--- config.mk ---
export PLATFORM = asap7
export DESIGN_NAME = risc_fetch_unit
export DESIGN_NICKNAME = d
export VERILOG_FILES = /design/src/rtl/risc_fetch_unit.sv
export SDC_FILE = /design/constraint.sdc
export NUM_CORES = 1
export LEC_CHECK = 0
export CORE_ASPECT_RATIO = 0.5
export CORE_MARGIN = 1
export CORE_UTILIZATION = 45
export CORNER = WC
export CTS_CLUSTER_SIZE = 20
export DETAILED_ROUTE_END_ITERATION = 6
export DONT_BUFFER_PORTS = 1
export GPL_ROUTABILITY_DRIVEN = 0
export HOLD_SLACK_MARGIN = 6.0
export SLEW_MARGIN = 20
export SYNTH_ARGS = -nofsm -noshare
export SYNTH_HDL_FRONTEND = slang
export SYNTH_SLANG_ARGS = --single-unit
--- constraint.sdc ---
# times in ps, capacitances in fF
create_clock -name clk -period 1180 [get_ports clk]
set_input_delay 59 -clock clk [delete_from_list [all_inputs] [get_ports clk]]
set_output_delay 59 -clock clk [all_outputs]
set_load 1 [all_outputs]
--- src/rtl/risc_fetch_unit.sv ---
// risc_fetch_unit
//   Instruction-fetch and program-counter sequencer for the 16-bit RISC CPU.
//   Fetches one instruction at a time over a req/ack handshake, presents it for
//   decode, waits for the datapath to finish, then computes the next PC from the
//   jump/branch controls and the ALU zero flag.
//
//   state  | meaning
//   -------+-------------------------------------------------------------
//   IDLE   | waiting for run; no memory request
//   FETCH  | imem_req high, imem_addr = pc; latch instruction on imem_ack
//   DECODE | instr_valid pulse; instr/opcode handed to risc_control
//   EXEC   | wait for exec_done, then update pc and fetch again
//
// Ports
//   clk, rst               clock, async active-high reset
//   run                    start fetching from IDLE
//   imem_req/addr/ack/rdata instruction-memory handshake
//   instr, opcode          latched instruction and its opcode field
//   instr_valid            one-cycle pulse in DECODE
//   jmp, beq, bne          control-flow requests from risc_control
//   alu_zero               ALU zero flag for the executing instruction
//   exec_done              datapath completion, honoured in EXEC only
//   pc                     current program counter

module risc_fetch_unit #(
   parameter logic [15:0] RESET_PC = 16'h0000
) (
   input  logic        clk,
   input  logic        rst,
   input  logic        run,
   output logic        imem_req,
   output logic [15:0] imem_addr,
   input  logic        imem_ack,
   input  logic [15:0] imem_rdata,
   output logic [15:0] instr,
   output logic [3:0]  opcode,
   output logic        instr_valid,
   input  logic        jmp,
   input  logic        beq,
   input  logic        bne,
   input  logic        alu_zero,
   input  logic        exec_done,
   output logic [15:0] pc
);

   typedef enum logic [1:0] {
      ST_IDLE   = 2'd0,
      ST_FETCH  = 2'd1,
      ST_DECODE = 2'd2,
      ST_EXEC   = 2'd3
   } state_t;

   state_t      state;
   logic [15:0] pc2;
   logic [15:0] br_off;
   logic [15:0] br_tgt;
   logic [15:0] jmp_tgt;
   logic [15:0] next_pc;

   assign pc2     = pc + 16'd2;
   // Word offset in instr[5:0], sign-extended and scaled to bytes.
   assign br_off  = {{9{instr[5]}}, instr[5:0], 1'b0};
   assign br_tgt  = pc2 + br_off;
   // Jump stays inside the 8 KiB region of the sequential PC.
   assign jmp_tgt = {pc2[15:13], instr[11:0], 1'b0};

   always_comb begin
      next_pc = pc2;
      if (jmp)
         next_pc = jmp_tgt;
      else if (beq && alu_zero)
         next_pc = br_tgt;
      else if (bne && !alu_zero)
         next_pc = br_tgt;
   end

   assign imem_addr = pc;
   assign opcode    = instr[15:12];

   always_ff @(posedge clk or posedge rst) begin
      if (rst) begin
         state       <= ST_IDLE;
         pc          <= RESET_PC;
         instr       <= 16'h0000;
         imem_req    <= 1'b0;
         instr_valid <= 1'b0;
      end else begin
         instr_valid <= 1'b0;
         case (state)
            ST_IDLE: begin
               if (run) begin
                  state    <= ST_FETCH;
                  imem_req <= 1'b1;
               end
            end
            ST_FETCH: begin
               if (imem_ack) begin
                  instr       <= imem_rdata;
                  imem_req    <= 1'b0;
                  instr_valid <= 1'b1;
                  state       <= ST_DECODE;
               end
            end
            ST_DECODE: begin
               state <= ST_EXEC;
            end
            ST_EXEC: begin
               if (exec_done) begin
                  pc       <= next_pc;
                  imem_req <= 1'b1;
                  state    <= ST_FETCH;
               end
            end
            default: begin
               state    <= ST_IDLE;
               imem_req <= 1'b0;
            end
         endcase
      end
   end

endmodule

* Yosys cells after proc, flatten, opt, wreduce, memory -nomap -nowiden
Index checks and enable logic that the tools add are counted.
Storage, ports and cells: bits in registers 36, input bits 25, output and inout bits 54
Operators by class: $add $sub $neg 2, equality and inequality tests 6, muxes and demuxes 13, reductions and logical operators 9
Operator list (number):
- $mux 16 | 3
- $add 16x16->16 | 1
- $add 16x2->16 const B | 1
- $pmux 2 s4 | 1
- $mux 2 | 3
- $ne 2x2->1 const B | 3
- $mux 1 | 5
- $eq 2x2->1 const B | 2
- $reduce_and 2->1 | 2
- $reduce_and 4->1 | 1
- $pmux 1 s3 | 1
- $reduce_and 3->1 | 1
- $reduce_bool 3->1 | 1
- $eq 2x1->1 const B | 1
- $logic_and 1x1->1 | 2
- $logic_not 2->1 | 1
- $logic_not 1->1 | 1

* Depth between registers and ports, before layout
Gate-level depths: netlist of the first run.
depth after elaboration 5, gate-level depth with buffers 18

* Worst setup path before layout of the first run
Ideal clock, no wire load.
path kind reg-to-reg, from reg pc[2] (netlist: imem_addr[2]), to reg pc[14] (netlist: imem_addr[14]), setup time 34.6 ps, data arrival time 829.7 ps, required time 1145.4 ps, slack 315.7 ps, stages on the path, launching flop included 18, path buffers 0, cell sequence DFFASRHQNx1 XNOR2x2 FAx1 FAx1 INVx1 FAx1 OR2x2 AO221x1 OA21x2 OR3x1 OA21x2 NOR2x1 FAx1 XOR2x2 AND3x1 XNOR2x2 AND2x2 XNOR2x2
On the way: word-level cells in the longest chain between the ends 5
RTL lines:
- start: declaration | line 43 | output logic [15:0] pc
- start signal: assignment | line 109 | pc <= next_pc;
- $add 16x2->16 * | line 60 | assign pc2 = pc + 16'd2;
- $add 16x16->16 | line 63 | assign br_tgt = pc2 + br_off;
- $mux 16 | line 73 | else if (bne && !alu_zero)
- $mux 16 | line 71 | else if (beq && alu_zero)
- $mux 16 * | line 69 | if (jmp)
Every way passes the cells marked *; elsewhere a longest branch is shown, timed or not. A chain may end at the register's enable or synchronous reset.

* Final worst setup path of the first run
from reg pc[1] (netlist: imem_addr[1]), to reg pc[14] (netlist: imem_addr[14])
Same word-level chain as after synthesis.

==> flow_metrics.tcl, run 1 <==
set metrics [dict create \
    netlist_top_cells_count "INVx1, DFFASRHQNx1, OR3x1, BUFx2, OA21x2" \
    ys_types 41 \
    grt_pass1_wl_um 1460 \
    synth_top_cell_area_share 0.307 \
    vias_per_cell 7.63 \
    start_kind "flop" \
    end_kind "flop" \
    swShare 0.441 \
    pwr-share-clk 0.086 \
    drc 0 \
    synth_async_sr_flop_share 1.00 \
    fin_cells 412 \
    clockBufferDepth 2 \
    cellInternalPower_w 0.000128 \
    fp.dieH_um 8.93 \
    ir_drop_mv 1.14 \
    root_buffer "BUFx4" \
    fin_util 0.479 \
    die_x_um 15.9 \
    die_area_um2 142 \
    power_density_nw_per_um2 5140 \
    yosysSeqAreaShare 0.307 \
    rsz0062_at_grt "no" \
    synth-main-ff-cell "DFFASRHQNx1" \
    antenna_cells 0 \
    synth_area_leader_cell "DFFASRHQNx1" \
    rows 25 \
    drive_gt1_frac 0.276 \
    dr.first_iter.drc_count 65 \
    p_switching_w 0.000101 \
    cts.htree.levels 2 \
    min_period_over_period 0.792 \
    hold_violations 0 \
    dp_cells 393 \
    cts.sinks 35 \
    p_comb_frac 0.623 \
    dr_total_vias 3145 \
    clock_skew_ps 5.67 \
    wl_per_cell_um 2.30 \
    grt_use_total 0.0834 \
    start_util 0.463 \
    synth_warnings 1 \
    seqPwrFrac 0.291 \
    synthCells 348 \
    power.total_w 0.000230 \
    cts_made_buffers 5 \
    grt_max_degree 36 \
    synth.area.top_cells "DFFASRHQNx1, OR3x1, OA21x2" \
    worstPathMaxFanout 9 \
    ys_seq_elements 35 \
    clk_pin_slew_worst_paths_ps 38 \
    core-area_um2 93.3 \
    drt.antenna.violating_nets 0 \
    cp.arrival_ps 988 \
    post-synth-top-count-cell "INVx1" \
    status "complete, no violations" \
    final_nets 390 \
    drv_slew 0 \
    syn_area_per_cell_um2 0.124 \
    ios 79 \
    grt_pass1_vias 2878 \
    cts-resized-gates 0 \
    postCtsSetupRepairBufs 0 \
    cts_tree "done" \
    path_class "reg2reg" \
    insertion_delay_ps 83 \
    min-delay-path-class "in2reg" \
    numPortBuffers 0 \
    synthesis.area_um2 43.2 \
    cp.required_ps 1234 \
    final.setup.tns_ps 0 \
    dpl.hpwl_um 698 \
    relSlewSlack 0.299 \
    leakagePower_nw 407 \
    wl_um 949 \
    overflow 0 \
    min_period_ps 934 \
    setup_viol 0 \
    synthToLayoutAreaGrowth_pct 3.34 \
    worst_slew_pin_slew_ps 224 \
    drv_cap 0 \
    drt-pass1-iter-count 4 \
    max_freq_mhz 1070 \
]
[state kept, by name, summed over array words and instances (netlist names)]
| signal | flops |
|---|---|
| imem_addr | 15 |
| state | 2 |
| instr | 16 |
| instr_valid | 1 |
| imem_req | 1 |
[power groups by stage]
| stage | Clock, W | Combinational (W) | Sequential (W) |
|---|---|---|---|
| after floorplan | 0 | 0.000146 | 0.0000603 |
| after detailed placement | 0 | 0.000142 | 0.0000679 |
| after CTS | 0.0000200 | 0.000143 | 0.0000669 |
| after global routing | 0.0000208 | 0.000151 | 0.0000684 |
| after global placement | 0 | 0.000140 | 0.0000674 |
| final | 0.0000196 | 0.000143 | 0.0000669 |
[cells by family (layout without fill, tap and decap cells)]
group,Yosys count,after routing,share of synthesized area
AND/OR/NAND/NOR,110,110,0.237
buffers and inverters,89,68,0.132
AO/OA/AOI/OAI,87,87,0.225
flip-flops,35,35,0.307
XOR/XNOR,20,20,0.0755
adder cells (fa/ha/maj),5,5,0.0219
other,2,37,0.00202
[layer usage]
| metal | global-route usage | vias to the layer above | wire length [um] |
|---|---|---|---|
| M6 | 0 | 0 | 0 |
| M1 | - | 1138 | - |
| M4 | 0.0354 | 59 | 114 |
| M7 | 0 | - | 0 |
| M3 | 0.159 | 223 | 428 |
| M5 | 0.0181 | 0 | 31 |
| M2 | 0.195 | 1725 | 375 |
[layout by cell type, fill, tap and decap left out, types with 2 or more instances in the layout]
cell type,instances
OR4x1,7
AOI211x1,3
AO21x1,23
TIELOx1,2
BUFx4,5
OR5x1,5
OA21x2,26
OAI21x1,7
OA211x2,9
NAND2x1,16
TIEHIx1,35
AOI21x1,6
DFFASRHQNx1,35
AOI22x1,2
AND2x2,15
AND4x1,2
XNOR2x2,14
OR2x4,2
XOR2x2,2
OR2x2,5
NOR3x1,2
BUFx2,9
AO221x1,4
INVx2,2
XNOR2x1,4
AND3x1,11
INVx1,46
OR3x1,34
FAx1,4
NOR2x1,6
BUFx6f,2
AO32x1,2
AND5x1,3
[final timing paths]
kind / start / endpoint / slack, ps / depth (start not counted)
setup reg to reg: imem_addr[1]$_DFFE_PP0P_ / imem_addr[14]$_DFFE_PP0P_ / 246 / 17
max in group asynchronous: rst / imem_addr[13]$_DFFE_PP0P_ / 1053 / 6
hold reg to reg: imem_addr[13]$_DFFE_PP0P_ / imem_addr[13]$_DFFE_PP0P_ / 93 / 1
hold / removal: imem_rdata[6] / instr[6]$_DFFE_PP0P_ / 10 / 2
setup / recovery: imem_addr[1]$_DFFE_PP0P_ / imem_addr[14]$_DFFE_PP0P_ / 246 / 17
min in group asynchronous: rst / instr[15]$_DFFE_PP0P_ / 24 / 4
[final cells by class]
cell class	instances	area, um2
Fill cell	519	48.6
Timing Repair Buffer	12	1.15
Sequential cell	35	13.3
Tap cell	50	1.46
Tie cell	37	1.62
Clock buffer	6	0.685
Clock inverter	2	0.190
Inverter	48	2.13
Multi-Input combinational cell	222	24.2
[through the flow]
step,hold WS [ps],setup WS [ps],cell area [um2]
final,10.4,246,44.7
after detailed placement,84.9,250,42.7
after floorplan,83.8,316,44.8
after global placement,84.1,265,42.7
after global routing,6.46,209,44.7
after CTS,7.40,241,43.8
[worst max-delay path, stage by stage (launching register included)]
cell	delay [ps]
DFFASRHQNx1	138
XNOR2x2	79
FAx1	47
FAx1	53
INVx1	32
FAx1	43
OR2x2	47
AO221x1	54
OA21x2	40
OR3x1	50
OA21x2	40
NOR2x1	20
FAx1	30
XOR2x2	64
AND3x1	39
XNOR2x2	54
AND2x2	30
XNOR2x2	43
[repair_timing]
action	4_1_cts	5_1_grt
setup endpoints to repair	0	0
hold buffers	3	5
endpoints found under the hold margin	5	17
No activity file was read; power rests on OpenSTA's default activity.
==> run 2, diff against run 1 <==
==> constraint.sdc (replaced) <==
# times in ps, capacitances in fF
create_clock -name clk -period 950 [get_ports clk]
set_input_delay 47.5 -clock clk [delete_from_list [all_inputs] [get_ports clk]]
set_output_delay 47.5 -clock clk [all_outputs]
set_load 1 [all_outputs]
==> run 2 against run 1 <==
Against the previous run: die area unchanged; worst setup slack got worse by 200 ps; non-clock buffer count increased by 19; wire length decreased by 0.32%; largest cell class unchanged.
==> flow_metrics.tcl, run 2 (same netlist as run 1, synthesis figures left out) <==
set metrics [dict create \
    status "complete, no violations" \
    largest_register_ffs 16 \
    hold_violations 0 \
    final.setup.tns_ps 0 \
    grt_pass1_wl_um 1480 \
    leakagePower_nw 422 \
    regMostFlops "instr" \
    cts_tree "done" \
    die_area_um2 142 \
    cts.sinks 35 \
    worst_slew_pin_slew_ps 236 \
    drv_cap 0 \
    drt.antenna.violating_nets 0 \
    dr_total_vias 3260 \
    min_period_over_period 0.952 \
    clk_pin_slew_worst_paths_ps 38 \
    drive_gt1_frac 0.312 \
    cts-resized-gates 0 \
    power_density_nw_per_um2 6240 \
    die_x_um 15.9 \
    max_stage_delay_ps 126 \
    rows 25 \
    start_kind "flop" \
    numPortBuffers 0 \
    max_freq_mhz 1110 \
    path_common_cell "FAx1" \
    insertion_delay_ps 83 \
    end_kind "flop" \
    path_cells "BUFx2, NAND2x1, FAx1, FAx1, INVx1, FAx1, OR2x2, AO221x1, OA21x2, OR3x1, AND4x1, NOR2x1, FAx1, XOR2x2, AND3x1, XNOR2x2, AND2x2, XNOR2x2" \
    root_buffer "BUFx4" \
    postCtsSetupRepairBufs 0 \
    pwr-share-clk 0.085 \
    rsz0062_at_grt "no" \
    drc 0 \
    path_class "reg2reg" \
    final_nets 409 \
    final_cell_mix "INVx1, DFFASRHQNx1, TIEHIx1" \
    ir_drop_mv 1.50 \
    cp.required_ps 1005 \
    antenna_cells 0 \
    wl_um 946 \
    fillers 497 \
    worstPathMaxFanout 6 \
    cts.htree.levels 2 \
    fp.dieH_um 8.93 \
    synthToLayoutAreaGrowth_pct 6.24 \
    swShare 0.439 \
    power.total_w 0.000287 \
    min-delay-path-class "in2reg" \
    cts_made_buffers 5 \
    min_period_ps 905 \
    grt_use_total 0.0835 \
    vias_per_cell 7.56 \
    final_common_cell "INVx1" \
    cpMaxStageDelayCell "DFFASRHQNx1" \
    grt_max_degree 36 \
    start_util 0.463 \
    relSlewSlack 0.263 \
    clock_skew_ps 5.60 \
    dpl.hpwl_um 686 \
    drt-pass1-iter-count 2 \
    wl_per_cell_um 2.19 \
    overflow 0 \
    drv_slew 0 \
    clockBufferDepth 2 \
    seqPwrFrac 0.282 \
    cp.arrival_ps 959 \
    ios 79 \
    grt_pass1_vias 2927 \
    setup_viol 0 \
    core-area_um2 93.3 \
    p_switching_w 0.000126 \
    cellInternalPower_w 0.000160 \
    p_comb_frac 0.633 \
    dr.first_iter.drc_count 80 \
]
## run 2: what timing repair did
action                                 CTS  global route
hold buffers                            22             2
endpoints found under the hold margin   60            12
setup endpoints to repair                0             0
## run 2: routing by layer
layer  global-route usage  part of all wire  up-vias  wire, um
M1                      -                 -     1178         -
M5                 0.0171             0.029        0        27
M6                      0                 0        0         0
M7                      0                 0        -         0
M2                  0.201              0.41     1804       384
M3                  0.154              0.45      223       425
M4                 0.0362              0.11       55       108
## run 2: power groups by stage
stage	Clock, W	Sequential (W)	Combinational, W
2_1_floorplan	0	0.0000749	0.000182
3_3_place_gp	0	0.0000813	0.000178
3_5_place_dp	0	0.0000819	0.000179
4_1_cts	0.0000246	0.0000809	0.000181
5_1_grt	0.0000257	0.0000824	0.000191
6_report	0.0000243	0.0000808	0.000181
## run 2: cell type report
class,count,area (um2),share of cell area
Tap cell,50,1.46,0.0317
Inverter,48,2.13,0.0463
Sequential cell,35,13.3,0.289
Clock inverter,2,0.190,0.00413
Clock buffer,6,0.685,0.0149
Tie cell,37,1.62,0.0352
Timing Repair Buffer,31,2.41,0.0524
Multi-Input combinational cell,222,24.2,0.526
## run 2: critical path, delay by kind of cell (launching register included)
| family | cells | cell delay, ps |
|---|---|---|
| compound gates | 2 | 91 |
| xor+xnor | 3 | 141 |
| fa+ha+maj | 4 | 187 |
| buf+inv | 2 | 89 |
| flops | 1 | 126 |
| simple gates | 7 | 243 |
## run 2: path summary, 6_finish.rpt
kind                                           start                        end  slack, ps  cells after the start
min in group asynchronous                        rst       instr[7]$_DFFE_PP0P_         31                      4
max in group asynchronous                        rst  imem_addr[13]$_DFFE_PP0P_        788                      6
hold reg to reg            imem_addr[13]$_DFFE_PP0P_  imem_addr[13]$_DFFE_PP0P_         95                      1
setup reg to reg            imem_addr[1]$_DFFE_PP0P_  imem_addr[14]$_DFFE_PP0P_         45                     18
hold / removal                                   jmp   imem_addr[8]$_DFFE_PP0P_         10                      3
setup / recovery            imem_addr[1]$_DFFE_PP0P_  imem_addr[14]$_DFFE_PP0P_         45                     18
## run 2: metrics by stage
stage	util	instance area, um2	instances	worst slack [ps]	hold WS (ps)
6_report	0.492	45.9	431	45.4	9.51
5_1_grt	0.492	45.9	431	8.40	7.77
4_1_cts	0.488	45.5	427	44.2	7.94
3_5_place_dp	0.461	43.0	397	53.5	73.8
3_3_place_gp	0.461	43.0	397	60.6	73.7
2_1_floorplan	-	44.8	383	85.7	72.3
==> run 3, diff against run 2 <==
--- a/config.mk
+++ b/config.mk
@@ -7,14 +7,15 @@
 export LEC_CHECK = 0
 export CORE_ASPECT_RATIO = 0.5
 export CORE_MARGIN = 1
-export CORE_UTILIZATION = 45
+export CORE_UTILIZATION = 49
 export CORNER = WC
 export CTS_CLUSTER_SIZE = 20
 export DETAILED_ROUTE_END_ITERATION = 6
 export DONT_BUFFER_PORTS = 1
 export GPL_ROUTABILITY_DRIVEN = 0
 export HOLD_SLACK_MARGIN = 6.0
-export SLEW_MARGIN = 20
+export MAX_ROUTING_LAYER = M5
+export PLACE_DENSITY = 0.66
 export SYNTH_ARGS = -nofsm -noshare
 export SYNTH_HDL_FRONTEND = slang
 export SYNTH_SLANG_ARGS = --single-unit
==> run 3 against run 2 <==
Against the previous run: die area down 6.8%; global-route usage up 2.9 points; sequential cell count unchanged; critical endpoint unchanged; highest routed layer unchanged.
==> flow_metrics.tcl, run 3 (same netlist as run 1, synthesis figures left out) <==
set metrics [dict create \
    status "complete, no violations" \
    cts_tree "done" \
    insertion_delay_ps 83 \
    clk_pin_slew_worst_paths_ps 35 \
    drt.antenna.violating_nets 0 \
    end_kind "flop" \
    fin_cells 423 \
    drive_gt1_frac 0.301 \
    rr_startpoint "imem_addr[1]$_DFFE_PP0P_" \
    final_cell_area_um2 45.3 \
    numPortBuffers 0 \
    rsz0062_at_grt "no" \
    min-delay-path-class "in2reg" \
    dpl_cell_area_um2 42.9 \
    rows 24 \
    p_switching_w 0.000126 \
    hold_violations 0 \
    drv_slew 0 \
    seqPwrFrac 0.282 \
    power.total_w 0.000287 \
    swShare 0.441 \
    grt_use_total 0.112 \
    dr_wl_m4_um 94 \
    start_kind "flop" \
    cts.sinks 35 \
    relSlewSlack 0.205 \
    grt_pass1_wl_um 1450 \
    clock_skew_ps 6.69 \
    synthToLayoutAreaGrowth_pct 4.75 \
    path_class "reg2reg" \
    drc 0 \
    clockBufferDepth 2 \
    whs_path_depth 3 \
    worstPathMaxFanout 6 \
    wl_per_cell_um 2.19 \
    postCtsSetupRepairBufs 0 \
    antenna_cells 0 \
    die_area_um2 132 \
    dr_wl_m3_um 418 \
    r2r-end "imem_addr[14]$_DFFE_PP0P_" \
    final_nets 403 \
    min_period_over_period 0.960 \
    hold_start "jmp" \
    cp.required_ps 1008 \
    wl_um 926 \
    min_period_ps 912 \
    ir_drop_mv 1.57 \
    final_common_cell "INVx1" \
    die_x_um 15.3 \
    m2Wirelength_um 385 \
    core-area_um2 85.7 \
    worst_slew_pin_slew_ps 255 \
    cp.arrival_ps 970 \
    drt-pass1-iter-count 4 \
    fp.dieH_um 8.64 \
    cts_made_buffers 5 \
    setup_viol 0 \
    final.setup.tns_ps 0 \
    drv_cap 0 \
    grt_pass1_vias 2935 \
    overflow 0 \
    cts.htree.levels 2 \
    root_buffer "BUFx4" \
    holdPathEnd "imem_addr[6]$_DFFE_PP0P_" \
    regMostFlops "instr" \
    gr-usage-m3 0.163 \
    dp_cells 394 \
    grt.busiest_layer "M2" \
    ios 79 \
    worst_r2r_path_depth 18 \
    start_util 0.504 \
    leakagePower_nw 413 \
    vias_per_cell 7.57 \
    gr-usage-m4 0.0349 \
    dr_total_vias 3201 \
    max_freq_mhz 1100 \
    ff2ff_setup_slack_ps 38 \
    pwr-share-clk 0.085 \
    largest_register_ffs 16 \
    power_density_nw_per_um2 6330 \
    grt_max_degree 36 \
    m2_usage 0.206 \
    dpl.hpwl_um 683 \
    cellInternalPower_w 0.000160 \
    final_cell_mix "INVx1, DFFASRHQNx1, TIEHIx1" \
    p_comb_frac 0.633 \
    dr.first_iter.drc_count 76 \
]
-- run 3: cell types whose count changed in the layout (fill, tap and decap cells not counted) --
cell	before	now
BUFx6f	2	0
BUFx2	29	25
-- run 3: repair_timing --
item                       in CTS  in global routing
hold endpoints to repair       60                  0
hold buffers                   21                  0
gates resized for setup         0                  0
setup endpoints to repair       0                  0
-- run 3: per-layer routing --
layer,vias to the layer above,share of wire
M7,-,0
M6,0,0
M5,0,0.030
M4,60,0.10
M3,202,0.45
M2,1773,0.42
M1,1166,-
-- run 3: through the flow --
stage               worst slack, ps  utilization  hold slack [ps]
finish                         38.3        0.528             7.27
floorplan                      85.7            -             72.3
detailed placement             41.6        0.500             74.0
global placement               62.1        0.500             73.5
CTS                            38.3        0.528             6.49
global route                   10.2        0.528             6.71
-- run 3: layout make-up --
type                       instances  area (um2)
fill                             470        40.4
multi-input combinational        222        24.2
sequential                        35        13.3
inverter                          48        2.13
timing repair buffer              25        1.82
tie                               37        1.62
tap                               48        1.40
clock buffer                       6       0.685
clock inverter                     2       0.190
-- run 3: power by group through the flow --
stage          logic, W  clock network [W]  registers, W
2_1_floorplan  0.000182                  0     0.0000749
3_3_place_gp   0.000177                  0     0.0000813
3_5_place_dp   0.000179                  0     0.0000819
4_1_cts        0.000181          0.0000247     0.0000807
5_1_grt        0.000190          0.0000258     0.0000822
6_report       0.000181          0.0000245     0.0000808
-- run 3: worst max path at each step --
stage                                   from                        end  depth (start not counted)
finish              imem_addr[1]$_DFFE_PP0P_  imem_addr[14]$_DFFE_PP0P_                         18
detailed placement  imem_addr[1]$_DFFE_PP0P_  imem_addr[14]$_DFFE_PP0P_                         18
global route        imem_addr[1]$_DFFE_PP0P_  imem_addr[14]$_DFFE_PP0P_                         18
CTS                 imem_addr[1]$_DFFE_PP0P_  imem_addr[14]$_DFFE_PP0P_                         18
global placement    imem_addr[1]$_DFFE_PP0P_  imem_addr[14]$_DFFE_PP0P_                         18
floorplan           imem_addr[2]$_DFFE_PP0P_  imem_addr[14]$_DFFE_PP0P_                         17
-- run 3: worst max-delay path, cell delays in order, from the launching register on --
cell and delay [ps]:
DFFASRHQNx1 128, BUFx2 57, NAND2x1 26, FAx1 40
FAx1 57, INVx1 34, FAx1 56, OR2x2 47
AO221x1 46, OA21x2 46, OR3x1 30, AND4x1 50
NOR2x1 24, FAx1 38, XOR2x2 44, AND3x1 39
XNOR2x2 54, AND2x2 30, XNOR2x2 43
